**src/rtl/regfile_write_arbiter.sv**
```systemverilog
// regfile_write_arbiter
//   Arbitrates two register-file write requesters onto one registered write
//   port. Grants are combinational; the granted write appears on the output
//   registers one cycle after the transfer edge. Ties between requesters are
//   broken by a round-robin pointer that moves to the non-granted requester
//   after every transfer.
//
//   Optional feature (define REGFILE_ARB_CLEAR_EN): a CLEAR state that sweeps
//   CLEAR_VALUE into every register, one per cycle, starting from register 0.
//   It is entered on reset exit and on clearReq while arbitrating. Without the
//   macro the block only arbitrates, clearReq is ignored and busy is tied 0.
//
// Ports
//   clk, reset          clock, synchronous active-high reset
//   req0/req1           write requests
//   wrSel0/wrSel1       target register of each requester
//   wrData0/wrData1     write data of each requester
//   gnt0/gnt1           combinational grants (transfer when reqN && gntN)
//   clearReq            request a full clear sweep
//   busy                high for the cycles that carry sweep writes
//   regWriteSel         registered write select
//   writeEnable         registered write enable
//   writeData           registered write data
module regfile_write_arbiter #(
  parameter int unsigned               DATA_WIDTH  = 32,
  parameter int unsigned               SEL_WIDTH   = 5,
  parameter logic [DATA_WIDTH-1:0]     CLEAR_VALUE = '0
) (
  input  logic                  clk,
  input  logic                  reset,
  input  logic                  req0,
  input  logic                  req1,
  input  logic [SEL_WIDTH-1:0]  wrSel0,
  input  logic [SEL_WIDTH-1:0]  wrSel1,
  input  logic [DATA_WIDTH-1:0] wrData0,
  input  logic [DATA_WIDTH-1:0] wrData1,
  output logic                  gnt0,
  output logic                  gnt1,
  input  logic                  clearReq,
  output logic                  busy,
  output logic [SEL_WIDTH-1:0]  regWriteSel,
  output logic                  writeEnable,
  output logic [DATA_WIDTH-1:0] writeData
);

  logic                  ptr_q, ptr_d;
  logic                  we_q, we_d;
  logic [SEL_WIDTH-1:0]  sel_q, sel_d;
  logic [DATA_WIDTH-1:0] data_q, data_d;
  logic                  arb_ok;

`ifdef REGFILE_ARB_CLEAR_EN
  typedef enum logic {
    ARB   = 1'b0,
    CLEAR = 1'b1
  } state_e;

  state_e                state_q, state_d;
  logic [SEL_WIDTH-1:0]  cnt_q, cnt_d;
  logic                  busy_q, busy_d;

  // busy is registered alongside the write outputs so that it covers exactly
  // the cycles carrying sweep writes and drops together with writeEnable.
  // Grants stay blocked while busy so no grant is seen during a sweep.
  assign arb_ok = !reset && (state_q == ARB) && !clearReq && !busy_q;
  assign busy   = busy_q;
`else
  logic unused_clear_req;

  assign unused_clear_req = clearReq;
  assign arb_ok           = !reset;
  assign busy             = 1'b0;
`endif

  // The pointer only decides ties; a lone requester always wins.
  always_comb begin
    gnt0 = arb_ok && req0 && (!req1 || !ptr_q);
    gnt1 = arb_ok && req1 && (!req0 ||  ptr_q);
  end

  always_comb begin
    ptr_d  = ptr_q;
    we_d   = 1'b0;
    sel_d  = sel_q;
    data_d = data_q;
`ifdef REGFILE_ARB_CLEAR_EN
    state_d = state_q;
    cnt_d   = cnt_q;
    busy_d  = 1'b0;
`endif

    if (gnt0) begin
      we_d   = 1'b1;
      sel_d  = wrSel0;
      data_d = wrData0;
      ptr_d  = 1'b1;
    end else if (gnt1) begin
      we_d   = 1'b1;
      sel_d  = wrSel1;
      data_d = wrData1;
      ptr_d  = 1'b0;
    end

`ifdef REGFILE_ARB_CLEAR_EN
    unique case (state_q)
      ARB: begin
        if (clearReq) state_d = CLEAR;
      end
      CLEAR: begin
        we_d   = 1'b1;
        sel_d  = cnt_q;
        data_d = CLEAR_VALUE;
        busy_d = 1'b1;
        // Counter wraps naturally to 0 after the last register.
        cnt_d  = cnt_q + SEL_WIDTH'(1);
        if (cnt_q == '1) state_d = ARB;
      end
      default: state_d = ARB;
    endcase
`endif
  end

  always_ff @(posedge clk) begin
    if (reset) begin
      ptr_q  <= 1'b0;
      we_q   <= 1'b0;
      sel_q  <= '0;
      data_q <= '0;
`ifdef REGFILE_ARB_CLEAR_EN
      state_q <= CLEAR;
      cnt_q   <= '0;
      busy_q  <= 1'b0;
`endif
    end else begin
      ptr_q  <= ptr_d;
      we_q   <= we_d;
      sel_q  <= sel_d;
      data_q <= data_d;
`ifdef REGFILE_ARB_CLEAR_EN
      state_q <= state_d;
      cnt_q   <= cnt_d;
      busy_q  <= busy_d;
`endif
    end
  end

  assign writeEnable = we_q;
  assign regWriteSel = sel_q;
  assign writeData   = data_q;

endmodule

```
**config.mk**
```make
export PLATFORM = asap7
export DESIGN_NAME = regfile_write_arbiter
export DESIGN_NICKNAME = d
export VERILOG_FILES = /design/src/rtl/regfile_write_arbiter.sv
export SDC_FILE = /design/constraint.sdc
export NUM_CORES = 1
export LEC_CHECK = 0
export CAP_MARGIN = 15
export CELL_PAD_IN_SITES_DETAIL_PLACEMENT = 2
export CELL_PAD_IN_SITES_GLOBAL_PLACEMENT = 2
export CORE_AREA = 1 1 9.8 10
export CORNER = TC
export DETAILED_ROUTE_END_ITERATION = 12
export DIE_AREA = 0 0 10.8 11
export DONT_BUFFER_PORTS = 1
export PLACE_DENSITY_LB_ADDON = 0.05
export SETUP_SLACK_MARGIN = 10.0
export SLEW_MARGIN = 5
export SYNTH_ARGS = -nofsm -noshare
export SYNTH_HDL_FRONTEND = slang
export SYNTH_SLANG_ARGS = --single-unit
```
**constraint.sdc**
```tcl
# times in ps, capacitances in fF
create_clock -name clk -period 408 [get_ports clk]
set_clock_uncertainty 20 [all_clocks]
set_input_delay 20.4 -clock clk [delete_from_list [all_inputs] [get_ports clk]]
set_output_delay 20.4 -clock clk [all_outputs]
set_load 10 [all_outputs]
```
* Word-level counts from Yosys, hierarchy flattened *
Index checks and enable logic that the tools add are counted.

operators by class
  multiplexer cells = 8
  reduce and logical (&&, ||, !) cells = 11

operators by type and width
  kind                count
  two-way mux 32 bit  2
  two-way mux 5 bit   2
  logical AND 1 bit   4
  logical NOT 1 bit   4
  two-way mux 1 bit   4
  logical OR 1 bit    2
  nonzero test 2 bit  1

storage, ports and cells
  register bits after elaboration = 39
  output and inout port bits = 41
  logic and storage cells = 23

* Logic depth before layout (Yosys ltp) *
Gate-level depths: netlist of the first run.

  word-level depth = 5
  mapped depth = 8

* Worst setup path after synthesis of the first run *
No wires, ideal clock.

  path kind = reg2reg
  start = reg ptr_q
  end = reg data_q[12] (netlist: writeData[12])
  setup time = 6.6 ps
  arrival = 187.3 ps
  data required time = 381.4 ps
  slack = 194.1 ps
  stages on the path, launching flop included = 6
  path buffers = 1
  cell sequence = DFFHQNx1 OAI21x1 INVx3 BUFx3 AND2x2 AO221x1

on the way
  word-level cells in the longest chain between the ends = 4

RTL lines
  element                                                          RTL line  RTL
  start, declared                                                  46        logic ptr_q, ptr_d;
  start signal, assigned                                           135       ptr_q <= ptr_d;
  logical NOT 1 bit (*)                                            77        gnt0 = arb_ok && req0 && (!req1 || !ptr_q);
  logical OR 1 bit (*)                                             77
  logical AND 1 bit (*)                                            77
  named net gnt0                                                   37        output logic gnt0,
  two-way mux 32 bit / nonzero test 2 bit (equally long branches)  -
  end signal, assigned                                             138       data_q <= data_d;
  end, declared                                                    49        logic [DATA_WIDTH-1:0] data_q, data_d;

The timed path passes the listed nets; every way through them passes the cells marked *.
A chain may end at the register's enable or synchronous reset.

* Worst setup path after layout of the first run *
  start = reg ptr_q
  end = reg data_q[14] (netlist: writeData[14])

Same word-level chain as after synthesis.

==> reports/results.ini, run 1 <==
[layout]
syn2layout_area_growth_pct=50.4
final_common_cell=BUFx2
final_cell_mix=196 x BUFx2, 39 x INVx1, 39 x DFFHQNx1, 38 x AND3x1, 37 x AO221x1
diodes=0
finish.instance_area_sq_um=44.0
layout-drive-gt1-share_pct=60.8
n_fill_cell=624
num-nets-final=481

[power]
p_int_uw=194
clkPwrFrac_pct=19.8
ir_worst_vdd_mv=1.54
p_sw_uw=117
cellLeakagePower_uw=0.0401
combinationalPowerShare_pct=38.7
p_sw_share_pct=37.6
power_density_mw_per_mm2=7080
p_seq_share_pct=41.5

[yosys]
yosys.cell_types.count=17
yosysSeqAreaShare_pct=38.9
syn_area_per_cell_sq_um=0.132
ys.warnings.count=1
synth_cells=221
ys_ff_latch=39
syn_nets=300
netlist_area_sq_um=29.2

[route]
ant_nets=0
vias=3002
post_drt_wl_per_cell_um=2.67
wl_m4_um=135
vias_per_cell=6.40
initialDrtViolationCount=92
drc=0
wirelength_m2_um=427
dr.pass1.iters=4
routed_wl_um=1250
route.m3.wl_um=624

[sta]
finalCriticalPeriod_ps=305
tns_ps=0
setup_viol=0
rsz0062_at_grt=no
worst_pin_slew_ps=154
max_slew_margin_pct=52.0
finalHoldViolations=0
drv_slew=0
final_min_period_over_clock_period_pct=74.7
fmax_ghz=3.28

[floorplanning]
die_area_sq_um=119
io_pins=120
die_w_um=10.8
die_h_um=11
rows=33
core_sq_um=77.9
initial_core_util_pct=37.5

[clock_tree]
cts_resized=0
cts_sinks=39
tritoncts=done
cts_hold_buf=101
postCtsSetupRepairBufs=0
cts-buffers-inserted=5
htree_levels=2
cts_root_buf=BUFx2
path_clk_slew_ps=34
cts_max_path_buffers=2
clkLatencyLatePin_ps=53

[worst_setup_path]
cp-end-kind=flip-flop
startpoint_type=flip-flop
critPathRequiredTime_ps=442
timing.setup.critical_path_class=reg -> reg
cp.arrival_ps=339
worstPathMaxFanout=38

[global_route]
grt_pass1_vias=2618
grt_pass1_wl_um=1340
grt_max_degree=40
grt_overflow=0
grt_use_total_pct=9.13

[place]
port_buffers=0
routabilityCongestion=0.536
dp_hpwl_um=539
dpl_cell_area_sq_um=29.5

[outcome]
outcome=finished, final reports clean

[run]
cap_violations=0

[min_path]
hp-class=in -> reg

==> metrics by stage <==
step	setup WS (ps)	hold WS [ps]	total power (uW)	util [%]	instances
after CTS	133	-37.4	292	48.1	380
after global placement	158	-1.70	213	37.8	271
after detailed placement	151	-1.64	214	37.8	271
after global routing	99.3	-1.15	318	56.4	469
final	103	0.886	311	56.4	469
after floorplan	194	-2.44	212	-	221
==> worst paths after layout <==
kind / start / to / slack, ps / cells past startpoint
setup / recovery: ptr_q / writeData[14] / 103 / 6
hold reg to reg: writeData[8] / writeData[8] / 111 / 3
setup reg to reg: ptr_q / writeData[14] / 103 / 6
hold / removal: wrData0[26] / writeData[26] / 0.9 / 4
==> sequential cells by signal, indices dropped and copies added (netlist names) <==
register and flops:
ptr_q 1, writeEnable 1, writeData 32, regWriteSel 5
==> area by class of cell <==
cell class / count / area, sq um / area share (%)
Multi-Input combinational cell: 120 / 13.9 / 31.7
Tie cell: 1 / 0.0437 / 0.0995
Tap cell: 66 / 1.92 / 4.38
Sequential cell: 39 / 11.4 / 25.9
Clock buffer: 8 / 0.671 / 1.53
Inverter: 41 / 1.84 / 4.18
Timing Repair Buffer: 194 / 14.2 / 32.3
==> logic make-up (layout without fill, tap and decap cells) <==
logic type             count (synthesis)  in the layout  synth area share, %
other                                  1              1                0.150
and+or+nand+nor                       81             81                 28.4
DFF                                   39             39                 38.9
AOI/OAI and AO/OA                     39             39                 19.2
buffers and inverters                 61            243                 13.4
==> synthesized netlist by cell type, drive strengths merged <==
cell type  count  area (sq um)
INV           41          1.84
AND2          39          4.64
DFFHQN        39          11.4
AND3          38          3.32
AO221         37          5.39
BUF           20          2.07
NOR2           2         0.175
NAND2          1        0.0875
OA21           1         0.102
OAI21          1         0.117
OR2            1        0.0875
TIELO          1        0.0437
==> routing by layer <==
metal	global-route usage [%]	share of wire (%)	vias up
M6	0	0	0
M4	5.53	11	68
M7	0	0	-
M2	16.7	34	1594
M1	-	-	1112
M5	3.81	5.3	0
M3	18.6	50	228
==> critical path: stages (launching register included) <==
cell	delay, ps
DFFHQNx1	70
OAI21x1	29
INVx3	62
AND2x2	45
BUFx2	19
AO221x1	32
BUFx2	21
==> power groups by stage <==
stage,clock network [uW],logic (uW),registers (uW)
detailed placement,0,81.4,133
global placement,0,80.1,133
CTS,61.9,102,128
finish,61.7,120,129
global route,65.1,124,130
floorplan,0,80.0,132
Power figures use the tool's default switching activity.
==> run 2: changes to the inputs <==
- CORE_AREA: 1 1 9.8 10 -> 1 1 10.2 10.4
- DIE_AREA: 0 0 10.8 11 -> 0 0 11.2 11.4
- clock period: 408 -> 300 ps (I/O delays scaled with it)
==> reports/results.ini, run 2 (synthesized netlist as in run 1, its figures left out) <==
[clock_tree]
cts_sinks=39  ; unchanged
cts_max_path_buffers=2  ; unchanged
path_clk_slew_ps=38  ; +4 ps
tritoncts=done
postCtsSetupRepairBufs=0  ; unchanged
clkLatencyLatePin_ps=53  ; about the same
cts_root_buf=BUFx2
htree_levels=2  ; unchanged
cts-buffers-inserted=5  ; unchanged

[sta]
drv_slew=0  ; unchanged
finalCriticalPeriod_ps=282
tns_ps=0  ; unchanged
rsz0062_at_grt=no
finalHoldViolations=0  ; unchanged
setup_viol=0  ; unchanged
worst_pin_slew_ps=126  ; -27.3 ps
max_slew_margin_pct=60.5  ; +8.5 points
fmax_ghz=3.54
final_min_period_over_clock_period_pct=94.1

[run]
cap_violations=0  ; unchanged

[min_path]
hold_depth=5  ; +1
hold_end=regWriteSel[1]
hold_start=wrSel1[1]
hp-class=in -> reg

[global_route]
use_m2_pct=14.1  ; -2.6 points
grt_max_degree=40  ; unchanged
busiest_layer=M3
grt_use_m4_pct=4.03  ; -1.5 points
grt_pass1_wl_um=1310  ; -2.6%
grt_use_m3_pct=17.2  ; -1.4 points
grt_pass1_vias=2737  ; +4.5%
grt_use_total_pct=8.15  ; -0.98 points
grt_overflow=0  ; unchanged

[layout]
syn2layout_area_growth_pct=55.2
multi_input_area_sq_um=13.9  ; unchanged
largest_reg_flops=32  ; unchanged
diodes=0  ; unchanged
layout-drive-gt1-share_pct=62.2  ; +1.4 points
num-nets-final=496  ; +3.1%
n_fill_cell=651  ; +4.3%
final_common_cell=BUFx2
final_util_pct=54.2  ; -2.2 points
area.sequential_sq_um=11.4  ; unchanged
final_cell_mix=198 x BUFx2, 39 x INVx1, 39 x DFFHQNx1, 38 x AND3x1, 37 x AO221x1

[floorplanning]
die_area_sq_um=128  ; +7.5%
die_w_um=11.2  ; +3.7%
initial_core_util_pct=34.9  ; -2.6 points
die_h_um=11.4  ; +3.6%
rows=34  ; +3.0%
io_pins=120  ; unchanged
core_sq_um=83.8  ; +7.5%

[power]
p_seq_share_pct=40.9  ; -0.6 points
p_int_uw=270  ; +39%
p_sw_share_pct=36.8  ; -0.81 points
combinationalPowerShare_pct=39.6  ; +0.9 points
clkPwrFrac_pct=19.5  ; -0.3 points
p_sw_uw=157  ; +34%
power_density_mw_per_mm2=9410  ; +33%
cellLeakagePower_uw=0.0421  ; +4.9%
ir_worst_vdd_mv=2.45  ; +59%

[worst_setup_path]
rr_worst_depth=6  ; unchanged
timing.setup.critical_path_class=reg -> out
critPathRequiredTime_ps=265  ; -177 ps
rr_endpoint=writeData[15]
r2r-start=ptr_q
cp.arrival_ps=247  ; -92 ps
r2r_slack_ps=22  ; -82 ps
cp-end-kind=primary output
startpoint_type=flip-flop
worstPathMaxFanout=38  ; unchanged

[route]
routed_wl_um=1150  ; -8.4%
dr.pass1.iters=4  ; unchanged
post_drt_wl_per_cell_um=2.36  ; -12%
vias_per_cell=6.15  ; -3.9%
vias=2991  ; -0.37%
initialDrtViolationCount=106  ; +15%
drc=0  ; unchanged
ant_nets=0  ; unchanged

[place]
port_buffers=0  ; unchanged
dp_hpwl_um=543  ; +0.70%
routabilityCongestion=0.533  ; -0.56%

[outcome]
outcome=finished, final reports clean

-- run 2: cell types whose count changed in the layout (fill, tap and decap cells not counted), sizes merged --
cell / previous run / this run
BUF: 202 / 217
-- run 2: worst max-delay path by stage --
| stage | from | to | slack (ps) | cells after the start |
|---|---|---|---|---|
| 5_1_grt | ptr_q | gnt0 | 10 | 3 |
| 3_5_place_dp | ptr_q | writeData[15] | 60 | 4 |
| 6_report | ptr_q | gnt0 | 18 | 3 |
| 4_1_cts | ptr_q | gnt0 | 17 | 3 |
| 2_1_floorplan | ptr_q | writeData[12] | 86 | 5 |
| 3_3_place_gp | ptr_q | writeData[15] | 65 | 4 |
-- run 2: final cells by class --
class	count	area share, %
Clock buffer	8	1.48
Inverter	41	4.11
Multi-Input combinational cell	120	30.7
Sequential cell	39	25.0
Tap cell	68	4.37
Tie cell	1	0.0963
Timing Repair Buffer	209	34.2
-- run 2: metal layers --
| metal | part of all wire [%] | routed length (um) |
|---|---|---|
| M5 | 5.1 | 59 |
| M2 | 33 | 378 |
| M3 | 51 | 589 |
| M6 | 0 | 0 |
| M4 | 11 | 121 |
| M7 | 0 | 0 |
-- run 2: power by group through the flow --
| stage | Combinational (uW) | Clock (uW) | Sequential [uW] |
|---|---|---|---|
| 2_1_floorplan | 109 | 0 | 180 |
| 3_3_place_gp | 116 | 0 | 180 |
| 3_5_place_dp | 118 | 0 | 180 |
| 4_1_cts | 145 | 84.1 | 174 |
| 5_1_grt | 175 | 89.3 | 175 |
| 6_report | 169 | 83.3 | 175 |
-- run 2: metrics by stage --
step                      hold slack [ps]  power [uW]  area [sq um]  setup WS (ps)  std cells
final                                6.79         427          45.4           17.8        486
after global routing                 3.69         439          45.4           9.86        486
after CTS                           -43.8         403          38.8           17.5        395
after detailed placement            -7.03         298          30.7           60.4        286
after global placement              -7.37         297          30.7           64.6        286
after floorplan                     -7.84         289          29.2           86.1        221
-- run 2: worst max-delay path, stage by stage, from the launching register on --
cell and delay (ps):
DFFHQNx1 71, OAI21x1 34, INVx5 38, BUFx3 45
-- run 2: timing repair --
action	in CTS	in global routing
gates cloned	0	0
endpoints found under the hold margin	38	38
resized for setup	1	1
setup endpoints to repair	1	1
hold buffers	101	91
pin swaps	0	0
==> run 3: changes to the inputs <==
- ABC_AREA: not set -> 1
- CORE_AREA: 1 1 10.2 10.4 -> 1 1 10.6 10.8
- DIE_AREA: 0 0 11.2 11.4 -> 0 0 11.6 11.8
==> reports/results.ini, run 3 <==
[outcome]
outcome=complete, but fails checks
failed_checks=negative hold slack

[clock_tree]
path_clk_slew_ps=36  ; -2 ps
tritoncts=done
clkLatencyLatePin_ps=53  ; about the same
cts_sinks=39  ; unchanged
htree_levels=2  ; unchanged
cts-buffers-inserted=5  ; unchanged
cts_resized=0  ; -1
cts_root_buf=BUFx2
cts_hold_buf=101  ; unchanged
postCtsSetupRepairBufs=0  ; unchanged
cts_max_path_buffers=2  ; unchanged

[place]
port_buffers=0  ; unchanged
dpl_cell_area_sq_um=33.2  ; +8.2%
dp_hpwl_um=539  ; -0.70%
routabilityCongestion=0.518  ; -2.9%
placed_cells=315  ; +10%

[worst_setup_path]
critPathRequiredTime_ps=320  ; +55 ps
cpMostUsedCell=BUFx2
crit_slowest_cell=BUFx3
cp_top_family=buffers and inverters
rr_worst_depth=5  ; -1
crit_buf_inv=4  ; +2
cp.arrival_ps=300  ; +53 ps
startpoint_type=primary input
r2r-start=ptr_q
crit_cells=7  ; +4
crit_start=reset
cp-end-kind=flip-flop
max_stage_delay_ps=83  ; +13 ps
path_cells=BUFx2 -> INVx2 -> NAND2x2 -> BUFx3 -> OAI21x1 -> BUFx2 -> AOI21x1
worstPathMaxFanout=39  ; +2.6%
timing.setup.critical_path_class=in -> reg

[power]
ir_worst_vdd_mv=1.93  ; -21%
power_density_mw_per_mm2=8700  ; -7.6%
power_uw=421  ; -1.5%
cellLeakagePower_uw=0.0368  ; -12%

[sta]
hold_ws_ps=-31.7  ; -38.5 ps
final_min_period_over_clock_period_pct=93.4  ; -0.69 points
fmax_ghz=3.57  ; +0.74%
max_slew_margin_pct=48.8  ; -12 points
setup_viol=0  ; unchanged
finalHoldViolations=37  ; +37
rsz0062_at_grt=no
tns_ps=0  ; unchanged
worst_pin_slew_ps=164  ; +37.5 ps
finalCriticalPeriod_ps=280  ; -2.07 ps
drv_slew=0  ; unchanged

[yosys]
yosysMostFrequentCell=AOI21x1
synth_cells=262  ; +19%
syn_nets=341  ; +14%
yosysSeqAreaShare_pct=34.3  ; -4.6 points
yosys.cell_types.count=16  ; -1
yosysTopAreaCell=DFFHQNx1
syn_area_per_cell_sq_um=0.127  ; -4.4%
yosys.area.top_type_share_pct=34.3  ; -4.6 points
async_flop_share_pct=0  ; unchanged
synthTopCellsByArea=DFFHQNx1 34%, AOI21x1 26%, OAI21x1 13%
yosys_most_used_dff=DFFHQNx1
ys.warnings.count=1  ; unchanged
netlist_area_sq_um=33.2  ; +13%
ys_ff_latch=39  ; unchanged
yosys-top-cells-count=74 x AOI21x1, 41 x INVx1, 39 x DFFHQNx1

[min_path]
hold_depth=4  ; -1
hp-class=in -> reg
hold_start=wrData1[6]

[floorplanning]
die_area_sq_um=137  ; +7.2%
initial_core_util_pct=35.7  ; +0.78 points
die_h_um=11.8  ; +3.5%
die_w_um=11.6  ; +3.6%
io_pins=120  ; unchanged
rows=36  ; +5.9%
core_sq_um=92.9  ; +11%

[route]
dr.pass1.iters=2  ; -2
drc=0  ; unchanged
initialDrtViolationCount=31  ; -71%
vias_per_cell=6.07  ; -1.3%
vias=3177  ; +6.2%
routed_wl_um=1170  ; +1.6%
post_drt_wl_per_cell_um=2.23  ; -5.6%
ant_nets=0  ; unchanged

[layout]
final_util_pct=52.1  ; -2.1 points
layout-drive-gt1-share_pct=48.8  ; -13 points
diodes=0  ; unchanged
final_common_cell=BUFx2
syn2layout_area_growth_pct=45.9
final_cell_mix=208 x BUFx2, 74 x AOI21x1, 41 x INVx1, 39 x DFFHQNx1, 38 x OAI21x1
num-nets-final=531  ; +7.1%
largest_reg_flops=32  ; unchanged
final_cells=523  ; +7.6%
finish.instance_area_sq_um=48.4  ; +6.6%

[global_route]
grt_overflow=0  ; unchanged
grt_pass1_vias=2956  ; +8.0%
grt_pass1_wl_um=1410  ; +8.0%
grt_max_degree=41  ; +2.5%
grt_use_total_pct=8.19  ; +0.047 points

[run]
cap_violations=0  ; unchanged

==> run 3: cell types whose count changed after synthesis, sizes merged, moves of 2 or more <==
cell / previous run / this run
OAI21: 1 / 38
AOI21: 0 / 74
INV: 41 / 43
AO221: 37 / 0
AO21: 0 / 37
AND2: 39 / 0
AND3: 38 / 0
BUF: 20 / 25
==> run 3: per-layer routing <==
layer,share of wire (%),up-vias,wire length [um],GRT usage [%]
M1,-,1246,-,-
M2,33,1666,385,16.1
M3,51,182,597,16.4
M4,8.3,83,97,3.49
M5,7.5,0,87,4.32
M6,0,0,0,0
M7,0,-,0,0
==> run 3: worst register-to-register path, stage delays in order (launching register included) <==
cell	delay (ps)
DFFHQNx1	74
NOR2x2	21
BUFx3	77
OAI21x1	29
BUFx2	27
AOI21x1	13
==> run 3: area by class of cell <==
type                    count  area [sq um]
flip-flops and latches     39          11.4
multi-input cells         154          17.0
tie cells                   1        0.0437
fillers                   718          44.5
well taps                  72          2.10
repair buffers            208          15.5
inverters                  43          1.91
clock buffers               6         0.437
==> run 3: report_power, final <==
part / leakage [uW] / total, uW / internal [uW] / switching, uW
clock: 0.000409 / 70.4 / 20.4 / 49.9
sequential: 0.00884 / 175 / 167 / 7.46
combinational: 0.0276 / 176 / 63.5 / 112
==> run 3: cell families after synthesis <==
family          synth area share [%]
compound gates                  50.0
buf+inv                         14.2
flops                           34.3
other cells                    0.132
simple gates                    1.32
==> run 3: final timing paths <==
path,slack [ps],endpoint
worst max-delay path,20,writeData[13]
worst min-delay path,-32,writeData[6]
worst max register to register,27,writeData[13]
worst min register to register,46,writeData[12]
==> run 3: per-stage QoR <==
stage                     hold WS [ps]  setup slack [ps]
after floorplan                  -2.56              88.5
after global placement           -4.10              54.6
after detailed placement         -4.34              53.1
after CTS                        -60.0              24.6
after global routing             -34.0              6.16
final                            -31.7              19.9
